==> src/rtl/fifo_uart_pkg.sv <==
// Shared types and line-level constants for the FIFO-fed UART transmitter.
// Holds the transmitter state enum and the serial line levels.
package fifo_uart_pkg;

    typedef enum logic [2:0] {
        IDLE,
        POP,
        LOAD,
        START,
        DATA,
        PARITY,
        STOP
    } tx_state_t;

    localparam logic TX_IDLE  = 1'b1;
    localparam logic TX_START = 1'b0;
    localparam logic TX_STOP  = 1'b1;

endpackage

==> src/rtl/uart_bit_timer.sv <==
// Bit-period tick counter for the UART transmitter.
// Ports: clk, rst (sync, active high), restart (reload to 0), bit_done (last tick).
module uart_bit_timer #(
    parameter int CLKS_PER_BIT = 16
) (
    input  logic clk,
    input  logic rst,
    input  logic restart,
    output logic bit_done
);

    localparam int TW = $clog2(CLKS_PER_BIT);
    localparam logic [TW-1:0] LAST = TW'(CLKS_PER_BIT - 1);

    logic [TW-1:0] tick_q;

    assign bit_done = (tick_q == LAST);

    always_ff @(posedge clk) begin
        if (rst) begin
            tick_q <= '0;
        end else if (restart || bit_done) begin
            tick_q <= '0;
        end else begin
            tick_q <= tick_q + 1'b1;
        end
    end

endmodule

==> src/rtl/fifo_uart_tx.sv <==
// FIFO drain stage: pops bytes and sends them as start/data/[parity]/stop frames.
// Ports: clk, rst, fifo_empty, fifo_dout -> fifo_rd_en, tx, busy (all registered).
// Optional even parity bit is compiled in with FIFO_UART_TX_PARITY_EN.
module fifo_uart_tx
    import fifo_uart_pkg::*;
#(
    parameter int DATA_WIDTH   = 8,
    parameter int CLKS_PER_BIT = 16
) (
    input  logic                  clk,
    input  logic                  rst,
    input  logic                  fifo_empty,
    input  logic [DATA_WIDTH-1:0] fifo_dout,
    output logic                  fifo_rd_en,
    output logic                  tx,
    output logic                  busy
);

    localparam int BW = $clog2(DATA_WIDTH);
    localparam logic [BW-1:0] LAST_BIT = BW'(DATA_WIDTH - 1);

`ifdef FIFO_UART_TX_PARITY_EN
    localparam tx_state_t AFTER_DATA = PARITY;
`else
    localparam tx_state_t AFTER_DATA = STOP;
`endif

    tx_state_t             state_q, state_d;
    logic [DATA_WIDTH-1:0] shreg_q, shreg_d;
    logic [BW-1:0]         bcnt_q, bcnt_d;
    logic                  tx_d, rd_en_d, busy_d;
    logic                  bit_done;
    logic                  restart;

`ifdef FIFO_UART_TX_PARITY_EN
    logic par_q, par_d;
`endif

    // Any state change reloads the tick counter so every state starts at tick 0.
    assign restart = (state_d != state_q);

    uart_bit_timer #(
        .CLKS_PER_BIT(CLKS_PER_BIT)
    ) u_timer (
        .clk      (clk),
        .rst      (rst),
        .restart  (restart),
        .bit_done (bit_done)
    );

    always_comb begin
        state_d = state_q;
        shreg_d = shreg_q;
        bcnt_d  = bcnt_q;
`ifdef FIFO_UART_TX_PARITY_EN
        par_d   = par_q;
`endif
        unique case (state_q)
            IDLE: begin
                if (!fifo_empty) state_d = POP;
            end
            POP: begin
                state_d = LOAD;
            end
            LOAD: begin
                shreg_d = fifo_dout;
                bcnt_d  = '0;
`ifdef FIFO_UART_TX_PARITY_EN
                par_d   = ^fifo_dout;
`endif
                state_d = START;
            end
            START: begin
                if (bit_done) state_d = DATA;
            end
            DATA: begin
                if (bit_done) begin
                    shreg_d = shreg_q >> 1;
                    if (bcnt_q == LAST_BIT) begin
                        bcnt_d  = '0;
                        state_d = AFTER_DATA;
                    end else begin
                        bcnt_d = bcnt_q + 1'b1;
                    end
                end
            end
`ifdef FIFO_UART_TX_PARITY_EN
            PARITY: begin
                if (bit_done) state_d = STOP;
            end
`endif
            STOP: begin
                // Only other point where empty is looked at: chain or go idle.
                if (bit_done) state_d = fifo_empty ? IDLE : POP;
            end
            default: begin
                state_d = IDLE;
            end
        endcase
    end

    // Outputs are decoded from the next state so they leave a flop.
    always_comb begin
        tx_d    = TX_IDLE;
        rd_en_d = (state_d == POP);
        busy_d  = (state_d != IDLE);
        unique case (state_d)
            START:   tx_d = TX_START;
            DATA:    tx_d = shreg_d[0];
`ifdef FIFO_UART_TX_PARITY_EN
            PARITY:  tx_d = par_q;
`endif
            STOP:    tx_d = TX_STOP;
            default: tx_d = TX_IDLE;
        endcase
    end

    always_ff @(posedge clk) begin
        if (rst) begin
            state_q    <= IDLE;
            shreg_q    <= '0;
            bcnt_q     <= '0;
            tx         <= TX_IDLE;
            fifo_rd_en <= 1'b0;
            busy       <= 1'b0;
        end else begin
            state_q    <= state_d;
            shreg_q    <= shreg_d;
            bcnt_q     <= bcnt_d;
            tx         <= tx_d;
            fifo_rd_en <= rd_en_d;
            busy       <= busy_d;
        end
    end

`ifdef FIFO_UART_TX_PARITY_EN
    always_ff @(posedge clk) begin
        if (rst) par_q <= 1'b0;
        else     par_q <= par_d;
    end
`endif

endmodule

==> config.mk <==
export PLATFORM = asap7
export DESIGN_NAME = fifo_uart_tx
export DESIGN_NICKNAME = d
export VERILOG_FILES = /design/src/rtl/fifo_uart_pkg.sv /design/src/rtl/uart_bit_timer.sv /design/src/rtl/fifo_uart_tx.sv
export SDC_FILE = /design/constraint.sdc
export NUM_CORES = 1
export LEC_CHECK = 0
export BUFFER_PORTS_ARGS = -buffer_cell BUFx2_ASAP7_75t_R
export CAP_MARGIN = 30
export CORE_MARGIN = 3
export CORE_UTILIZATION = 48
export CORNER = BC
export CTS_CLUSTER_DIAMETER = 40
export DETAILED_ROUTE_END_ITERATION = 16
export GPL_ROUTABILITY_DRIVEN = 0
export PLACE_DENSITY = 0.77
export SLEW_MARGIN = 20
export SYNTH_ARGS = -nofsm -noshare
export SYNTH_HDL_FRONTEND = slang
export SYNTH_SLANG_ARGS = --single-unit
==> constraint.sdc <==
# times in ps, capacitances in fF
create_clock -name clk -period 210 [get_ports clk]
set_input_delay 31.5 -clock clk [delete_from_list [all_inputs] [get_ports clk]]
set_output_delay 31.5 -clock clk [all_outputs]
set_load 0.5 [all_outputs]
==> flow_summary.json, run 1 <==
{
  "status": "finished clean",
  "clkSlewWorstSetupHoldPaths_ps": 25,
  "drt-initial-drc-count": 16,
  "fin_util_pct": 58.4,
  "grt-ovfl-total": 0,
  "port_buffers": 13,
  "routed_wl_um": 264,
  "n_antenna_cell": 0,
  "post-cts-setup-buffers": 0,
  "clkSinkCount": 21,
  "finalSetupViolations": 0,
  "synthTopCellsByArea": "DFFHQNx1 (39%), OA21x2 (8.5%), NOR2x1 (7.3%)",
  "grt_pass1_vias": 1015,
  "fin_setup_tns_ps": 0,
  "crit_arrival_ps": 226,
  "final_common_cell": "DFFHQNx1",
  "dr.pass1.iters": 3,
  "ir_worst_vdd_v": 0.00902,
  "critPathRequiredTime_ps": 243,
  "finalCritPeriodShare_pct": 91.7,
  "fmax_mhz": 5190,
  "dp_hpwl_um": 205,
  "grt_max_degree": 14,
  "clockRootBuffer": "BUFx2",
  "holdBufCountCts": 0,
  "tritoncts": "built",
  "register_area_um2": 6.12,
  "cts_buffers": 3,
  "yosysTopAreaCell": "DFFHQNx1",
  "area_delta_synth_final_pct": 14.6,
  "timing.final.ws_setup_ps": 17.4,
  "p_leak_nw": 10.8,
  "ios": 14,
  "syn_avg_cell_area_um2": 0.128,
  "place_ws_ps": 13.9,
  "netlist_instances": 122,
  "die_area_um2": 137,
  "drive_gt1_share_pct": 40.6,
  "fin_crit_ps": 193,
  "fin_worst_skew_ps": 2.61,
  "fill_cells": 173,
  "clk_latency_ps": 34,
  "startpoint_type": "flop",
  "slew_viol_final": 0,
  "critPathKind": "reg -> reg",
  "yosysSeqAreaShare_pct": 39.2,
  "hold_viol_final": 0,
  "min_path_type": "in -> reg",
  "worstPathMaxFanout": 11,
  "multi_input_area_um2": 7.92,
  "vias": 1042,
  "rows": 20,
  "cts_resized": 0,
  "die_h_um": 11.7,
  "nets": 150,
  "power_uw": 304,
  "grt_use_total_pct": 2.35,
  "rsz0062_at_grt": "false",
  "die_w_um": 11.7,
  "synth_top_area_share_pct": 39.2,
  "start_util_pct": 51.0,
  "ant_nets": 0,
  "maxCapViolations": 0,
  "worstMarginPinSlew_ps": 52.2,
  "grt_pass1_wl_um": 426,
  "power_density_nw_per_um2": 17000,
  "most-common-layout-cells": "DFFHQNx1 (21), INVx1 (19), BUFx2 (17), OA21x2 (13), NOR2x1 (13)",
  "core_area_um2": 30.6,
  "syn_area_um2": 15.6,
  "syn_nets": 133,
  "cts-htree-levels": 1,
  "cp-end-kind": "flop",
  "synth_warnings": 1,
  "hold_ws_ps": 18.8,
  "drc": 0,
  "synth_seq_cells": 21,
  "wl_per_cell_um": 1.48,
  "vias_per_cell": 5.85,
  "ys_types": 27,
  "slew_headroom_pct": 83.7,
  "cts_buffer_depth": 2
}
[critical path, cell delays in order, from the launching register on]
cell and delay, ps:
DFFHQNx1 50, OR4x1 32, OR3x2 36, NAND2x1 19, BUFx3 22, OA21x2 21
AOI22x1 9
[through the flow]
step	cells	instance area (um^2)
after floorplan	122	15.6
after global placement	174	17.6
after detailed placement	174	17.6
after CTS	178	17.9
after global routing	178	17.9
final	178	17.9
[cell families (layout without fill, tap and decap cells)]
logic type,count (synthesis),count (layout),share of synthesized area [%]
xor+xnor,2,2,2.05
simple gates,38,38,22.4
compound gates,34,34,26.2
flops,21,21,39.2
buf+inv,27,43,10.1
[registers in the layout, indices dropped and copies added, names as in the netlist]
signal and flops:
bcnt_q 3, tx 1, state_q 3, busy 1, shreg_q 8, u_timer.tick_q 4, fifo_rd_en 1
[final timing paths]
check	slack (ps)	cells after the start	endpoint	start
setup / recovery	17	6	tx	u_timer.tick_q[1]
hold / removal	19	4	shreg_q[7]	fifo_dout[7]
setup reg to reg	17	6	tx	u_timer.tick_q[1]
hold reg to reg	41	1	u_timer.tick_q[3]	u_timer.tick_q[3]
[final cells by class]
type / count / share of cell area (%)
Inverter: 19 / 4.65
Timing Repair Buffer: 20 / 8.72
Clock buffer: 4 / 1.63
Sequential cell: 21 / 34.2
Multi-Input combinational cell: 74 / 44.3
Tap cell: 40 / 6.52
[power breakdown]
part | switching, mW | internal (mW)
Clock | 0.0448 | 0.0255
Sequential | 0.00511 | 0.162
Combinational | 0.0317 | 0.0344
[per-layer routing]
layer  routed length, um  GRT usage (%)
M2                    98           4.67
M3                   119           4.06
M4                    13          0.669
M5                    33           2.26
M6                     0              0
M7                     0              0
[cell usage after synthesis]
library cell   n
OR3x1          6
AND4x1         2
INVx1         19
NOR2x1        13
OR3x2          1
OR4x1          4
OA22x2         7
AND2x4         1
AND3x2         1
OA21x2        13
OA211x2        2
AOI211x1       2
OAI21x1        2
BUFx6f         2
DFFHQNx1      21
AO32x1         2
BUFx3          1
NAND2x1        2
BUFx2          5
OR2x2          1
OAI22x1        1
XOR2x2         2
AOI22x1        1
AND3x1         3
AOI21x1        2
AND2x2         4
AO21x1         2
(Power assumes the default switching activity.)
==> run 2: changes to the inputs <==
--- a/config.mk
+++ b/config.mk
@@ -8,12 +8,12 @@
 export BUFFER_PORTS_ARGS = -buffer_cell BUFx2_ASAP7_75t_R
 export CAP_MARGIN = 30
 export CORE_MARGIN = 3
-export CORE_UTILIZATION = 48
+export CORE_UTILIZATION = 51
 export CORNER = BC
 export CTS_CLUSTER_DIAMETER = 40
 export DETAILED_ROUTE_END_ITERATION = 16
 export GPL_ROUTABILITY_DRIVEN = 0
-export PLACE_DENSITY = 0.77
+export PLACE_DENSITY = 0.8
 export SLEW_MARGIN = 20
 export SYNTH_ARGS = -nofsm -noshare
 export SYNTH_HDL_FRONTEND = slang
==> run 2 against run 1 <==
Effect of this change: final area is essentially flat; sequential cell count unchanged; core utilization increased by 4.9 points; sequential share of layout area barely moved; first-iteration DRC count increased by 13%; power up 8.4%.
==> flow_summary.json, run 2 (synthesis gave the netlist of run 1 again) <==
{
  "status": "finished clean",
  "wl_per_cell_um": 1.46,
  "slew_headroom_pct": 83.7,
  "top_regs": "shreg_q x8, u_timer.tick_q x4",
  "critPathRequiredTime_ps": 232,
  "dr.pass1.iters": 2,
  "cts_buffer_depth": 2,
  "core_area_um2": 28.3,
  "vias_per_cell": 6.01,
  "min_path_type": "in -> reg",
  "grt_pass1_wl_um": 424,
  "power_density_nw_per_um2": 18400,
  "switchingPower_uw": 82.5,
  "dpl_cell_area_um2": 17.5,
  "cts_buffers": 3,
  "ios": 14,
  "fin_worst_skew_ps": 3.19,
  "place_ws_ps": 11.0,
  "largest_reg_flops": 8,
  "slew_viol_final": 0,
  "routed_wl_um": 256,
  "timing.final.ws_setup_ps": 7.73,
  "fin_setup_tns_ps": 0,
  "wl_m2_um": 92,
  "crit_arrival_ps": 225,
  "cp-end-kind": "flop",
  "fmax_mhz": 4940,
  "vias": 1051,
  "route.m3.wl_um": 120,
  "grt-ovfl-total": 0,
  "start_util_pct": 55.3,
  "grt_pass1_vias": 1032,
  "post-cts-setup-buffers": 0,
  "cts-htree-levels": 1,
  "area_delta_synth_final_pct": 14.7,
  "finalSetupViolations": 0,
  "final_common_cell": "DFFHQNx1",
  "grt_max_degree": 14,
  "worstPathMaxFanout": 9,
  "comb_power_share_pct": 18.9,
  "p_int_uw": 247,
  "hold_ws_ps": 18.5,
  "hold_viol_final": 0,
  "clkSlewWorstSetupHoldPaths_ps": 27,
  "startpoint_type": "flop",
  "p_clk_share_pct": 29.7,
  "die_w_um": 11.5,
  "clockRootBuffer": "BUFx2",
  "die_area_um2": 133,
  "wl_m4_um": 23,
  "n_antenna_cell": 0,
  "holdBufCountCts": 0,
  "pwr-share-seq_pct": 51.4,
  "rows": 19,
  "fin_util_pct": 63.4,
  "hold_path_depth": 4,
  "ff2ff_path_depth": 6,
  "dp_hpwl_um": 202,
  "fin_crit_ps": 202,
  "fill_cells": 159,
  "ant_nets": 0,
  "swShare_pct": 25.0,
  "die_h_um": 11.5,
  "tritoncts": "built",
  "drt-initial-drc-count": 18,
  "rsz0062_at_grt": "false",
  "critPathKind": "reg -> reg",
  "port_buffers": 13,
  "register_area_um2": 6.12,
  "finalCritPeriodShare_pct": 96.3,
  "p_leak_nw": 11.0,
  "grt_use_total_pct": 2.39,
  "largest_register": "shreg_q",
  "cts_resized": 0,
  "drive_gt1_share_pct": 40.1,
  "design_area_um2": 17.9,
  "ir_worst_vdd_v": 0.0156,
  "worstMarginPinSlew_ps": 52.3,
  "drc": 0,
  "multi_input_area_um2": 7.92,
  "clk_latency_ps": 35,
  "clkSinkCount": 21,
  "maxCapViolations": 0,
  "most-common-layout-cells": "DFFHQNx1 (21), INVx1 (19), BUFx2 (16), OA21x2 (13), NOR2x1 (13)",
  "nets": 149
}
run 2: stage by stage:
step           power (mW)  std cells
2_1_floorplan       0.226        122
3_3_place_gp        0.237        171
3_5_place_dp        0.238        171
4_1_cts             0.332        175
5_1_grt             0.340        175
6_report            0.330        175
run 2: layout make-up:
cell class                      instances  area share (%)
Tap cell                               38            6.19
Multi-Input combinational cell         74            44.2
Sequential cell                        21            34.2
Clock buffer                            4            2.52
Inverter                               19            4.64
Timing Repair Buffer                   19            8.22
run 2: final timing paths:
| path | from | end | slack, ps |
|---|---|---|---|
| max reg2reg | state_q[0] | tx | 8 |
| max | state_q[0] | tx | 8 |
| min reg2reg | u_timer.tick_q[3] | u_timer.tick_q[3] | 41 |
| min | fifo_dout[7] | shreg_q[7] | 18 |
run 2: critical path: stages (launching register included):
cell and delay [ps]:
DFFHQNx1 59, INVx1 22, OR3x1 37, BUFx3 23, OA22x2 19, OA21x2 15
AOI22x1 11
run 2: per-layer routing:
layer / share of wire (%) / vias to the layer above / GRT usage, %
M7: 0 / - / 0
M6: 0 / 0 / 0
M5: 7.8 / 0 / 1.22
M4: 9.0 / 15 / 1.69
M3: 47 / 56 / 4.48
M2: 36 / 538 / 4.36
M1: - / 442 / -
run 2: power by group through the flow:
| stage | Sequential [mW] | Clock (mW) | Combinational [mW] |
|---|---|---|---|
| after CTS | 0.169 | 0.100 | 0.0627 |
| after global routing | 0.170 | 0.104 | 0.0657 |
| after floorplan | 0.173 | 0 | 0.0533 |
| after global placement | 0.175 | 0 | 0.0620 |
| final | 0.169 | 0.0978 | 0.0624 |
| after detailed placement | 0.175 | 0 | 0.0625 |
